$ cat config.mk
export PLATFORM = ihp-sg13g2
export DESIGN_NAME = alu_arbiter
export DESIGN_NICKNAME = d
export VERILOG_FILES = /design/src/rtl/alu_arbiter.sv
export SDC_FILE = /design/constraint.sdc
export NUM_CORES = 1
export LEC_CHECK = 0
export BUFFER_PORTS_ARGS = -buffer_cell sg13g2_buf_4
export CAP_MARGIN = 20
export CORE_MARGIN = 20
export CORE_UTILIZATION = 35
export CTS_CLUSTER_SIZE = 7
export DETAILED_ROUTE_END_ITERATION = 12
export SLEW_MARGIN = 20
export SYNTH_ARGS = -nofsm -noshare
export SYNTH_HDL_FRONTEND = slang
export SYNTH_SLANG_ARGS = --single-unit
$ cat constraint.sdc
create_clock -name clk -period 1.95 [get_ports clk]
set_clock_uncertainty 0.1 [all_clocks]
set_input_delay 0.0975 -clock clk [delete_from_list [all_inputs] [get_ports clk]]
set_output_delay 0.0975 -clock clk [all_outputs]
set_load 0.05 [all_outputs]
$ cat src/rtl/alu_arbiter.sv
// alu_arbiter: shares one combinational ALU between two clients.
//
// A winner is picked in IDLE and its operands are latched on the request
// handshake. The ALU is evaluated from those registers in EXEC, the result
// is captured, and it is held on the winner's response channel in RESP until
// that client takes it.
//
// Build option: ALU_ARB_RR_EN
//   defined   -> round-robin on contention (the client that was not granted last wins)
//   undefined -> fixed priority (client 0 wins contention)
//
// Ports
//   clk, rst                 clock, synchronous active-high reset
//   req_valid_i/req_ready_o  per-client request handshake (bit i = client i)
//   req_op1_i/req_op2_i      per-client operands, client i at [i*DWIDTH +: DWIDTH]
//   req_sel_i                per-client ALU select, client i at [i*2 +: 2]
//   rsp_valid_o/rsp_ready_i  per-client response handshake
//   rsp_res_o                shared result bus, meaningful where rsp_valid_o is set
//   alu_op1_o/alu_op2_o/alu_sel_o  to the shared ALU (held at latched values)
//   alu_res_i                from the shared ALU
//   busy_o                   FSM not in IDLE
//   op_cnt_o                 completed responses, wraps
module alu_arbiter #(
    parameter int DWIDTH = 32
) (
    input  logic                clk,
    input  logic                rst,
    input  logic [1:0]          req_valid_i,
    output logic [1:0]          req_ready_o,
    input  logic [2*DWIDTH-1:0] req_op1_i,
    input  logic [2*DWIDTH-1:0] req_op2_i,
    input  logic [3:0]          req_sel_i,
    output logic [1:0]          rsp_valid_o,
    input  logic [1:0]          rsp_ready_i,
    output logic [DWIDTH-1:0]   rsp_res_o,
    output logic [DWIDTH-1:0]   alu_op1_o,
    output logic [DWIDTH-1:0]   alu_op2_o,
    output logic [1:0]          alu_sel_o,
    input  logic [DWIDTH-1:0]   alu_res_i,
    output logic                busy_o,
    output logic [DWIDTH-1:0]   op_cnt_o
);

    localparam int NUM_CLI = 2;

    typedef enum logic [1:0] {IDLE, EXEC, RESP} state_t;

    state_t                           state_q, state_d;
    logic [DWIDTH-1:0]                op1_q, op2_q, res_q, cnt_q;
    logic [1:0]                       sel_q;
    // last_grant_q doubles as the id of the request in flight: it is written
    // only on a handshake, so during EXEC/RESP it names the current client.
    logic                             last_grant_q;
    logic                             win;
    logic                             req_hs, rsp_hs;

    logic [NUM_CLI-1:0][DWIDTH-1:0]   op1_cli, op2_cli;
    logic [NUM_CLI-1:0][1:0]          sel_cli;

    for (genvar g = 0; g < NUM_CLI; g++) begin : g_cli
        assign op1_cli[g] = req_op1_i[g*DWIDTH +: DWIDTH];
        assign op2_cli[g] = req_op2_i[g*DWIDTH +: DWIDTH];
        assign sel_cli[g] = req_sel_i[g*2 +: 2];
    end

    // Winner is only meaningful when at least one valid is set.
    always_comb begin
`ifdef ALU_ARB_RR_EN
        win = (&req_valid_i) ? ~last_grant_q : ~req_valid_i[0];
`else
        win = ~req_valid_i[0];
`endif
    end

    // A ready always goes to someone when any valid is up in IDLE, so the
    // handshake reduces to "IDLE and any valid". Ready is masked during reset
    // so nothing looks accepted on a cycle that will be discarded.
    assign req_hs = (state_q == IDLE) && (|req_valid_i) && !rst;
    assign rsp_hs = (state_q == RESP) && rsp_ready_i[last_grant_q];

    always_comb begin
        state_d     = state_q;
        req_ready_o = '0;
        rsp_valid_o = '0;
        case (state_q)
            IDLE: begin
                if (req_hs) begin
                    req_ready_o[win] = 1'b1;
                    state_d          = EXEC;
                end
            end
            EXEC: state_d = RESP;
            RESP: begin
                rsp_valid_o[last_grant_q] = 1'b1;
                if (rsp_hs) state_d = IDLE;
            end
            default: state_d = IDLE;
        endcase
    end

    always_ff @(posedge clk) begin
        if (rst) begin
            state_q      <= IDLE;
            op1_q        <= '0;
            op2_q        <= '0;
            sel_q        <= '0;
            res_q        <= '0;
            cnt_q        <= '0;
            last_grant_q <= 1'b1;   // client 0 wins the first contention
        end else begin
            state_q <= state_d;
            if (req_hs) begin
                op1_q        <= op1_cli[win];
                op2_q        <= op2_cli[win];
                sel_q        <= sel_cli[win];
                last_grant_q <= win;
            end
            if (state_q == EXEC) res_q <= alu_res_i;
            if (rsp_hs) cnt_q <= cnt_q + 1'b1;
        end
    end

    assign alu_op1_o = op1_q;
    assign alu_op2_o = op2_q;
    assign alu_sel_o = sel_q;
    assign rsp_res_o = res_q;
    assign busy_o    = (state_q != IDLE);
    assign op_cnt_o  = cnt_q;

endmodule

[Word level (Yosys, flattened, before mapping)]
Index checks and enable logic that the tools add are counted.
Word-level totals
  input bits: 170
  word-level logic and storage cells: 45
  register bits: 133
Operators by class
  reductions and logical operators: 10
  equality and inequality tests: 4
  muxes and demuxes: 18
  magnitude comparators: 4
  add/subtract/negate cells: 1
  bitwise gates (word level): 1
Operators by type and width (count)
  $mux 32: 4
  $add 32x1->32 const B: 1
  $mux 2: 7
  $pmux 2 s3: 1
  $logic_and 1x1->1: 5
  $lt 1x2->1 const B: 2
  $mux 1: 4
  $ne 2x2->1 const B: 2
  $demux 1 s1: 2
  $eq 2x1->1 const B: 1
  $eq 2x2->1 const B: 1
  $ge 1x1->1 const B: 2
  $logic_not 2->1: 1
  $reduce_and 2->1: 1
  $reduce_bool 2->1: 1
  $reduce_or 2->1: 1
  $logic_not 1->1: 1
  $not 1->1: 1

[Longest topological paths before layout]
Gate-level depths: netlist (run 1).
  depth after elaboration: 7
  gate-level depth with buffers: 7
  mapped depth without buffers: 5

[Worst setup path after synthesis (run 1)]
OpenSTA, ideal clock, no wires.
  path kind: register -> register
  from: register cnt_q[14] (netlist: op_cnt_o[14])
  to: register cnt_q[28] (netlist: op_cnt_o[28])
  setup slack: 0.461 ns
  period minus slack after synthesis: 1.489 ns
  data required time: 1.726 ns
  cell stages (with the launch flop): 6
  arrival time: 1.265 ns
  path through: dfrbpq_1 > nand4_1 > nor4_2 > nand3_1 > or3_1 > a21oi_2
Between the ends
  word-level cells in the longest chain between the ends: 1
Ends and longest elaborated chain
  start: declaration: RTL line 49  | logic [DWIDTH-1:0] op1_q, op2_q, res_q, cnt_q;
  start signal: assignment: RTL line 119  | if (rsp_hs) cnt_q <= cnt_q + 1'b1;
  $add 32x1->32: RTL line 119
No other way between the ends.
A chain may end at the register's enable or synchronous reset.

[Worst setup path after layout (run 1)]
  from: register state_q[1]
  to: register op1_q[19] (netlist: alu_op1_o[19])
Between the ends
  word-level cells in the longest chain between the ends: 3
Ends and longest elaborated chain
  start: declaration: RTL line 48  | state_t state_q, state_d;
  start signal: assignment: RTL line 111  | state_q <= state_d;
  $logic_not 2->1: RTL line 78  | assign req_hs = (state_q == IDLE) && (|req_valid_i) && !rst;
  $logic_and 1x1->1 (2 in series): RTL line 78
  end signal: assignment: RTL line 113  | op1_q <= op1_cli[win];
  end: declaration: RTL line 49
No other way between the ends.

==> results of run 1 <==
==> power by group <==
part | total [mW] | internal (mW) | switching, mW
clock | 3.46 | 2.44 | 1.02
combinational | 1.58 | 0.773 | 0.803
sequential | 4.03 | 3.95 | 0.0769
==> per-layer routing <==
layer / vias up / global-route usage / share of wire / routed length, um
Metal1: 3642 / - / - / -
Metal2: 3038 / 0.223 / 0.51 / 18400
Metal3: 70 / 0.161 / 0.47 / 17000
Metal4: 2 / 0.000952 / 0.012 / 443
Metal5: - / 0 / 0.000056 / 2
==> layout make-up <==
| cell class | instances | area (sq um) | area share |
|---|---|---|---|
| Clock buffer | 49 | 1500 | 0.0693 |
| Clock inverter | 5 | 27.2 | 0.00125 |
| Inverter | 11 | 59.9 | 0.00276 |
| Multi-Input combinational cell | 501 | 4950 | 0.228 |
| Sequential cell | 133 | 6520 | 0.300 |
| Tie cell | 133 | 965 | 0.0445 |
| Timing Repair Buffer | 545 | 7690 | 0.354 |
==> worst max path at each step <==
| stage | start | end | slack (ns) | cells past startpoint |
|---|---|---|---|---|
| floorplan | op_cnt_o[14]$_SDFFE_PP0P_ | op_cnt_o[28]$_SDFFE_PP0P_ | 0.46 | 5 |
| global placement | state_q[0]$_SDFFE_PP0P_ | alu_op2_o[10]$_SDFFE_PP0P_ | 0.37 | 6 |
| detailed placement | req_valid_i[0] | alu_op1_o[6]$_SDFFE_PP0P_ | 0.40 | 6 |
| CTS | state_q[1]$_SDFFE_PP0P_ | req_ready_o[1] | 0.05 | 5 |
| global route | state_q[1]$_SDFFE_PP0P_ | alu_op1_o[19]$_SDFFE_PP0P_ | 0.13 | 7 |
| finish | state_q[1]$_SDFFE_PP0P_ | alu_op1_o[19]$_SDFFE_PP0P_ | 0.29 | 7 |
==> worst register-to-register path, stage delays in order, from the launching register on <==
cell	delay, ns
dfrbpq_1	0.19
nor2_1	0.18
inv_1	0.11
a21oi_1	0.19
buf_1	0.21
nor2_1	0.06
nor3_1	0.11
dlygate4sd3_1	0.39
==> metrics by stage <==
| step | setup slack [ns] | area (sq um) | util | hold slack (ns) |
|---|---|---|---|---|
| finish | 0.289 | 21700 | 0.649 | 0.0202 |
| global route | 0.134 | 21700 | 0.649 | 0.0418 |
| detailed placement | 0.396 | 17400 | 0.522 | 0.171 |
| CTS | 0.0504 | 21700 | 0.647 | 0.00347 |
| global placement | 0.365 | 17400 | 0.522 | 0.168 |
| floorplan | 0.461 | 12900 | - | 0.103 |
==> cell usage in the layout (no fill, tap or decap), types with 8 or more instances in the layout <==
cell type and count:
xor2_1 11, buf_4 307, dfrbpq_1 133, nor4_1 8, mux2_1 67, nor2_1 170, a21oi_1 34, buf_8 33
buf_16 16, nand2_1 75, nor3_1 78, xnor2_1 20, tiehi 133, dlygate4sd3_1 165, inv_1 16, nand4_1 12
buf_1 70
==> registers in the layout, summed over array words and instances (netlist names) <==
register,cells
state_q,2
alu_op1_o,32
last_grant_q,1
alu_sel_o,2
rsp_res_o,32
alu_op2_o,32
op_cnt_o,32
==> timing repair <==
| item | CTS | global route |
|---|---|---|
| endpoints found under the hold margin | 98 | 1 |
| resized for setup | 0 | 0 |
| hold buffers | 164 | 1 |
| setup buffers | 0 | 3 |
| setup endpoints to repair | 0 | 1 |
==> cells by family (layout without fill, tap and decap cells) <==
family,Yosys count,count (layout),synth area share
multiplexers,67,67,0.102
flip-flops,133,133,0.546
other,1,133,0.000608
buffers and inverters,65,610,0.0389
AND/OR/NAND/NOR,365,365,0.246
XOR/XNOR,31,31,0.0377
AO/OA/AOI/OAI,38,38,0.0293
==> flow_summary.yaml, run 1 <==
status:
  status: "finished with violations"
  violations: "fanout limit"
synthesis:
  ys_seq_area_frac: 0.546
  yosysUniqueCellTypes: 24
  synthTopCellsByCount: "170 x nor2_1, 133 x dfrbpq_1, 78 x nor3_1"
  ys_top_cells_by_area: "dfrbpq_1 55%, nor2_1 10%, mux2_1 10%, nor3_1 5.9%, nand2_1 4.6%"
  avgSynthCellArea_sq_um: 17.1
  yosysTopAreaCellShare: 0.546
  yosysMostFrequentCell: "nor2_1"
  ys_warn_count: 1
  yosys.area.top_type: "dfrbpq_1"
  synth_seq_cells: 133
  ys.flop_type: "dfrbpq_1"
  synthCells: 700
  netlist_area_sq_mm: 0.0119
cells_and_area:
  drive_gt1_frac: 0.263
  fill_cells: 1587
  layout.cells.non_filler: 1377
  nets: 1544
  areaGrowthSynthToFinish_pct: 81.9
  antenna_cells: 0
critical_path:
  critPathCaptureType: "flop"
  path_buf_inv: 3
  cp_top_family: "buffers and inverters"
  cp-start-kind: "flop"
  cp_slowest_cell: "dlygate4sd3_1"
  timing.rr.start: "state_q[1]$_SDFFE_PP0P_"
  path_class: "flop to flop"
  arrival_ns: 1.81
  path_cells: "nor2_1 -> inv_1 -> a21oi_1 -> buf_1 -> nor2_1 -> nor3_1 -> dlygate4sd3_1"
  worstPathMaxFanout: 8
  reg2reg_slack_ns: 0.29
  slowest_delay_ns: 0.39
  worstReg2RegEnd: "alu_op1_o[19]$_SDFFE_PP0P_"
  ff2ff_path_depth: 7
  cp.required_ns: 2.10
  critPathMostFrequentCell: "nor2_1"
floorplan:
  initial_utilization: 0.357
  taps: 0
  die_h_um: 225
  die_w_um: 225
  ioPinCount: 305
  num_rows: 48
  core_sq_mm: 0.0334
  die-area_sq_mm: 0.0505
detailed_routing:
  viasPerCell: 4.90
  vias: 6752
  drc_errors: 0
  avgRoutedWirePerCell_um: 26.1
  wirelength_um: 35900
  drt_iter0_drc: 330
  antenna_left: 0
  dr.pass1.iters: 4
global_routing:
  antenna_found_initial: 0
  grt_overflow: 0
  grt_max_degree: 17
  grt_pass1_vias: 7416
  groute.usage.overall: 0.0945
  grt_pass1_wl_um: 54200
sta:
  grt_setup_unrepaired: "no"
  clock.fmax_ghz: 0.602
  drv_slew: 0
  setup_viol: 0
  tns_ns: 0
  min_period_ns: 1.66
  finalCritPeriodShare: 0.852
  drv_fanout: 1
  max_slew.worst_pin.slew_ns: 0.332
  max-slew-margin-rel: 0.867
  hold_viol_final: 0
clock_tree:
  htreeDepth: 5
  numCtsBuffers: 49
  clockBufferDepth: 3
  cts_num_sinks: 133
  clk_pin_slew_ns: 0.03
  cts_tree: "done"
  root_buffer: "buf_8"
  clk_latency_ns: 0.37
placed_design:
  place_inst: 1155
  place.gp.congestion: 0.625
  place_hpwl_um: 26800
  port_buffers: 304
job:
  max_cap_viol_count: 0
pwr:
  ir_drop_mv: 4.27
  power_mw: 9.07
  p_leak_nw: 955
  p_per_area_mw_per_mm2: 418
worst_hold_path:
  hold_path.class: "primary input to flop"
  hold_end: "alu_op2_o[20]$_SDFFE_PP0P_"
  hold_depth: 5
  hp-start: "req_valid_i[0]"
Power figures use the tool's default switching activity.
==> run 2: changes to the inputs <==
--- a/config.mk
+++ b/config.mk
@@ -11,6 +11,7 @@
 export CORE_UTILIZATION = 35
 export CTS_CLUSTER_SIZE = 7
 export DETAILED_ROUTE_END_ITERATION = 12
+export SETUP_SLACK_MARGIN = 0.3
 export SLEW_MARGIN = 20
 export SYNTH_ARGS = -nofsm -noshare
 export SYNTH_HDL_FRONTEND = slang
==> flow_summary.yaml, run 2 (same netlist as run 1, synthesis figures left out) <==
status:
  status: "finished with violations"
  violations: "fanout limit"
critical_path:
  crit_cells: 9
  arrival_ns: 1.62
  critPathCaptureType: "flop"
  crit_end: "alu_op2_o[12]$_SDFFE_PP0P_"
  cp.required_ns: 2.09
  cp_slowest_cell: "dlygate4sd3_1"
  timing.rr.start: "op_cnt_o[14]$_SDFFE_PP0P_"
  path_cells: "buf_4 -> buf_2 -> buf_2 -> buf_1 -> buf_1 -> mux2_1 -> dlygate4sd3_1 -> nor2_1 -> nor3_1"
  slowest_delay_ns: 0.39
  path_buf_inv: 6
  cp-start-kind: "primary input"
  cp_top_family: "buffers and inverters"
  worstPathMaxFanout: 8
  worstSetupStartpoint: "req_valid_i[0]"
  reg2reg_slack_ns: 0.48
  ff2ff_path_depth: 5
  path_class: "primary input to flop"
  worstReg2RegEnd: "op_cnt_o[28]$_SDFFE_PP0P_"
detailed_routing:
  avgRoutedWirePerCell_um: 26.4
  dr.pass1.iters: 4
  dr_wl_metal3_um: 17200
  vias: 6783
  wl_metal2_um: 18600
  drt_iter0_drc: 318
  wirelength_um: 36300
  wl_metal4_um: 433
  drc_errors: 0
  antenna_left: 0
  viasPerCell: 4.93
placed_design:
  place_ws_ns: 0.396
  postPlaceCellArea_sq_mm: 0.0174
  place_hpwl_um: 26800
  place.gp.congestion: 0.625
  port_buffers: 304
clock_tree:
  htreeDepth: 5
  clk_latency_ns: 0.37
  cts_tree: "done"
  numCtsBuffers: 49
  clk_pin_slew_ns: 0.03
  clockBufferDepth: 3
  root_buffer: "buf_8"
  cts_num_sinks: 133
global_routing:
  groute.usage.overall: 0.0952
  grt_pass1_wl_um: 54500
  grt_overflow: 0
  grt_max_degree: 17
  antenna_found_initial: 0
  grt_pass1_vias: 7409
floorplan:
  taps: 0
  core_sq_mm: 0.0334
  initial_utilization: 0.357
  die_h_um: 225
  ioPinCount: 305
  num_rows: 48
  die-area_sq_mm: 0.0505
  die_w_um: 225
cells_and_area:
  fill_cells: 1586
  drive_gt1_frac: 0.264
  antenna_cells: 0
  fin_area_sq_mm: 0.0217
  nets: 1544
  final_common_cell: "buf_4"
  mostFrequentLayoutCells: "307 x buf_4, 169 x nor2_1, 165 x dlygate4sd3_1"
  areaGrowthSynthToFinish_pct: 81.9
sta:
  tns_ns: 0
  grt_setup_unrepaired: "no"
  max_slew.worst_pin.slew_ns: 0.341
  worst_slack_ns: 0.470
  hold_viol_final: 0
  clock.fmax_ghz: 0.676
  drv_slew: 0
  setup_viol: 0
  min_period_ns: 1.48
  finalCritPeriodShare: 0.759
  max-slew-margin-rel: 0.864
  drv_fanout: 1
job:
  max_cap_viol_count: 0
worst_hold_path:
  hold_path.class: "primary input to flop"
pwr:
  p_leak_nw: 955
  ir_drop_mv: 4.27
  p_per_area_mw_per_mm2: 418
==> run 2: cell types whose count changed in the layout (fill, tap and decap cells not counted) <==
cell | previous run | this run
buf_2 | 3 | 4
nor2_1 | 170 | 169
nor2_2 | 0 | 1
buf_1 | 70 | 69
==> run 2: how the worst min path moves through the flow <==
stage	startpoint	to	slack [ns]	cells after the start
6_report	rsp_ready_i[1]	state_q[1]$_SDFFE_PP0P_	0.05	5
5_1_grt	rsp_ready_i[0]	state_q[1]$_SDFFE_PP0P_	0.05	5
4_1_cts	rsp_ready_i[0]	state_q[1]$_SDFFE_PP0P_	0.003	5
3_5_place_dp	alu_res_i[24]	rsp_res_o[24]$_SDFFE_PP0P_	0.17	3
3_3_place_gp	alu_res_i[7]	rsp_res_o[7]$_SDFFE_PP0P_	0.17	3
2_1_floorplan	alu_res_i[0]	rsp_res_o[0]$_SDFFE_PP0P_	0.10	2
==> run 2: worst min-delay path: stages <==
cell     delay [ns]
buf_4          0.06
mux2_1         0.14
inv_1          0.05
a21oi_1        0.08
nor2_1         0.04
==> run 2: power by group <==
part           total [mW]  internal (mW)  switching (mW)
Clock                3.46           2.44            1.02
Combinational        1.58          0.770           0.806
Sequential           4.03           3.95          0.0774
==> run 2: area by class of cell <==
class / instances / area [sq um] / share of cell area
inverters: 11 / 59.9 / 0.00276
repair buffers: 545 / 7690 / 0.354
clock buffers: 49 / 1500 / 0.0693
multi-input cells: 501 / 4950 / 0.228
flip-flops and latches: 133 / 6520 / 0.300
clock inverters: 5 / 27.2 / 0.00125
tie cells: 133 / 965 / 0.0445
==> run 2: metal layers <==
| metal | up-vias | global-route usage | share of wire |
|---|---|---|---|
| Metal2 | 3078 | 0.225 | 0.51 |
| Metal4 | 2 | 0.000952 | 0.012 |
| Metal1 | 3638 | - | - |
| Metal3 | 65 | 0.162 | 0.48 |
| Metal5 | - | 0 | 0.000055 |
==> run 2: stage by stage <==
stage	hold WS (ns)	instances	total power [mW]	utilization
final	0.0453	1377	9.07	0.649
after global routing	0.0547	1377	9.37	0.649
after CTS	0.00347	1376	9.11	0.649
after detailed placement	0.171	1155	5.37	0.522
after global placement	0.168	1155	5.36	0.522
after floorplan	0.103	832	4.76	-
==> run 2: timing repair <==
item                       in CTS  in global routing
hold buffers                  165                  0
pin swaps                       0                  2
setup buffers                   2                  1
gates resized for setup         0                  1
hold endpoints to repair       98                  0
setup endpoints to repair       1                 27
==> run 3: changes to the inputs <==
--- a/config.mk
+++ b/config.mk
@@ -5,6 +5,7 @@
 export SDC_FILE = /design/constraint.sdc
 export NUM_CORES = 1
 export LEC_CHECK = 0
+export ABC_AREA = 1
 export BUFFER_PORTS_ARGS = -buffer_cell sg13g2_buf_4
 export CAP_MARGIN = 20
 export CORE_MARGIN = 20
==> constraint.sdc (replaced) <==
create_clock -name clk -period 1.4 [get_ports clk]
set_clock_uncertainty 0.1 [all_clocks]
set_input_delay 0.07 -clock clk [delete_from_list [all_inputs] [get_ports clk]]
set_output_delay 0.07 -clock clk [all_outputs]
set_load 0.05 [all_outputs]
==> flow_summary.yaml, run 3 <==
detailed_routing:
  wirelength_um: 43600
  wl_metal2_um: 23500
  vias: 7715
  drc_errors: 0
  drt_iter0_drc: 469
  dr.pass1.iters: 4
  dr_wl_metal3_um: 17700
  antenna_left: 0
  viasPerCell: 5.33
  highest-signal-layer: "Metal5"
  avgRoutedWirePerCell_um: 30.1
  wl_metal4_um: 2330
synthesis:
  synth_seq_cells: 133
  avgSynthCellArea_sq_um: 17.0
  synthCells: 633
  netlist_area_sq_mm: 0.0107
  yosysMostFrequentCell: "dfrbpq_1"
  yosysUniqueCellTypes: 21
  ys_warn_count: 1
  ys.flop_type: "dfrbpq_1"
  yosysTopAreaCellShare: 0.607
  synthTopCellsByCount: "133 x dfrbpq_1, 95 x a21oi_1, 76 x nand2_1"
  yosys.area.top_type: "dfrbpq_1"
  ys_top_cells_by_area: "dfrbpq_1 61%, a21oi_1 8.0%, a22oi_1 5.6%, nand2_1 5.1%, nor2_1 3.4%"
  ys_seq_area_frac: 0.607
placed_design:
  port_buffers: 304
  place_ws_ns: -0.555
  place_hpwl_um: 26800
  place.gp.congestion: 0.632
  place_inst: 1146
worst_hold_path:
  hold_depth: 7
  hold_end: "op_cnt_o[0]$_SDFFE_PP0P_"
  hold_path.class: "primary input to flop"
  hp-start: "rsp_ready_i[0]"
sta:
  max_slew.worst_pin.slew_ns: 0.262
  setup_viol: 87
  tns_ns: -18.31
  drv_fanout: 1
  min_period_ns: 1.99
  drv_slew: 0
  worst_slack_ns: -0.591
  clock.fmax_ghz: 0.502
  grt_setup_unrepaired: "yes"
  finalCritPeriodShare: 1.42
  hold_viol_final: 0
  max-slew-margin-rel: 0.895
global_routing:
  grt_pass1_wl_um: 61700
  grt_overflow: 0
  grt_max_degree: 17
  groute.usage.overall: 0.121
  grt_pass1_vias: 7985
  antenna_found_initial: 0
clock_tree:
  htreeDepth: 5
  clk_pin_slew_ns: 0.02
  numCtsBuffers: 49
  ctsHoldBuffers: 165
  cts_tree: "done"
  clockBufferDepth: 3
  clk_latency_ns: 0.38
  cts_num_sinks: 133
  root_buffer: "buf_8"
critical_path:
  slowest_delay_ns: 0.20
  path_buf_inv: 9
  critPathMostFrequentCell: "buf_1"
  path_class: "flop to flop"
  arrival_ns: 2.14
  cp_top_family: "simple AND/OR/NAND/NOR gates"
  cp_slowest_cell: "dfrbpq_2"
  reg2reg_slack_ns: -0.59
  worstReg2RegEnd: "op_cnt_o[19]$_SDFFE_PP0P_"
  timing.rr.start: "last_grant_q$_SDFFE_PP1P_"
  worstPathMaxFanout: 4
  ff2ff_path_depth: 19
  cp-start-kind: "flop"
  path_cells: "nor3_2 -> nand2_2 -> nand2_2 -> nand4_1 -> nor3_2 -> nand4_1 -> buf_2 -> nor3_2 -> buf_1 -> buf_1 -> buf_1 -> buf_1 -> buf_1 -> buf_1 -> buf_2 -> nand2_1 -> inv_1 -> nor2_1 -> nor3_1"
  cp.required_ns: 1.54
  critPathCaptureType: "flop"
cells_and_area:
  ff_latch_area_sq_mm: 0.00652
  areaGrowthSynthToFinish_pct: 119
  nets: 1612
  layout.cells.non_filler: 1447
  antenna_cells: 0
  final_common_cell: "buf_4"
  fill_cells: 1047
  final_util: 0.789
  multi_input_area_sq_mm: 0.00406
  mostFrequentLayoutCells: "301 x buf_4, 165 x dlygate4sd3_1, 133 x tiehi"
  drive_gt1_frac: 0.397
floorplan:
  initial_utilization: 0.361
  die-area_sq_mm: 0.0463
  die_h_um: 215
  die_w_um: 215
  num_rows: 45
  ioPinCount: 305
  taps: 0
  core_sq_mm: 0.0297
job:
  max_cap_viol_count: 0
pwr:
  p_per_area_mw_per_mm2: 539
  p_leak_nw: 701
  ir_drop_mv: 9.22
  power_mw: 12.6
status:
  status: "finished with violations"
  violations: "fanout limit, setup timing"
run 3: cell types whose count changed after synthesis, moves of 52 or more:
cell	change
nor3_1	-52
a22oi_1	+55
inv_1	+53
a21oi_1	+61
mux2_1	-67
nor2_1	-119
run 3: worst max-delay path by stage:
stage,depth (start not counted),endpoint,start
detailed placement,14,op_cnt_o[27]$_SDFFE_PP0P_,last_grant_q$_SDFFE_PP1P_
CTS,14,op_cnt_o[27]$_SDFFE_PP0P_,last_grant_q$_SDFFE_PP1P_
floorplan,15,op_cnt_o[28]$_SDFFE_PP0P_,state_q[1]$_SDFFE_PP0P_
global route,15,op_cnt_o[27]$_SDFFE_PP0P_,last_grant_q$_SDFFE_PP1P_
global placement,14,op_cnt_o[27]$_SDFFE_PP0P_,last_grant_q$_SDFFE_PP1P_
finish,19,op_cnt_o[19]$_SDFFE_PP0P_,last_grant_q$_SDFFE_PP1P_
run 3: metrics by stage:
step	instance area, sq um	hold WS (ns)
final	23500	0.0289
after global routing	23500	-0.0323
after CTS	23000	-0.0297
after detailed placement	16900	0.135
after global placement	16900	0.134
after floorplan	11900	0.0695
run 3: cells by family (layout without fill, tap and decap cells):
kind of cell	Yosys count	count (layout)	synth area share
DFF	133	133	0.607
buffers and inverters	108	790	0.0625
and+or+nand+nor	195	195	0.149
AOI/OAI and AO/OA	196	196	0.180
other	1	133	0.000676
run 3: report_power, final:
part / switching, mW / internal [mW]
clock: 1.42 / 3.41
combinational: 1.08 / 1.18
sequential: 0.103 / 5.45
total: 2.60 / 10.0
run 3: timing repair:
item	4_1_cts	5_1_grt
setup endpoints to repair	122	125
gates resized for setup	207	61
setup buffers	59	21
pin swaps	70	20
hold endpoints to repair	109	1
run 3: cell type report:
class                   instances  share of cell area
repair buffers                669               0.425
flip-flops and latches        133               0.278
multi-input cells             391               0.173
clock buffers                  51              0.0647
tie cells                     133              0.0411
inverters                      65              0.0166
clock inverters                 5             0.00116
run 3: layer usage:
| metal | vias to the layer above | track usage |
|---|---|---|
| Metal1 | 3778 | - |
| Metal2 | 3659 | 0.314 |
| Metal3 | 274 | 0.175 |
| Metal4 | 4 | 0.0124 |
| Metal5 | - | 0 |
run 3: tightest hold or removal path: stages:
cell and delay (ns):
buf_4 0.06, nand2_2 0.04, nand2_2 0.05, buf_1 0.07, buf_2 0.08, nor2_1 0.06
nor3_1 0.04
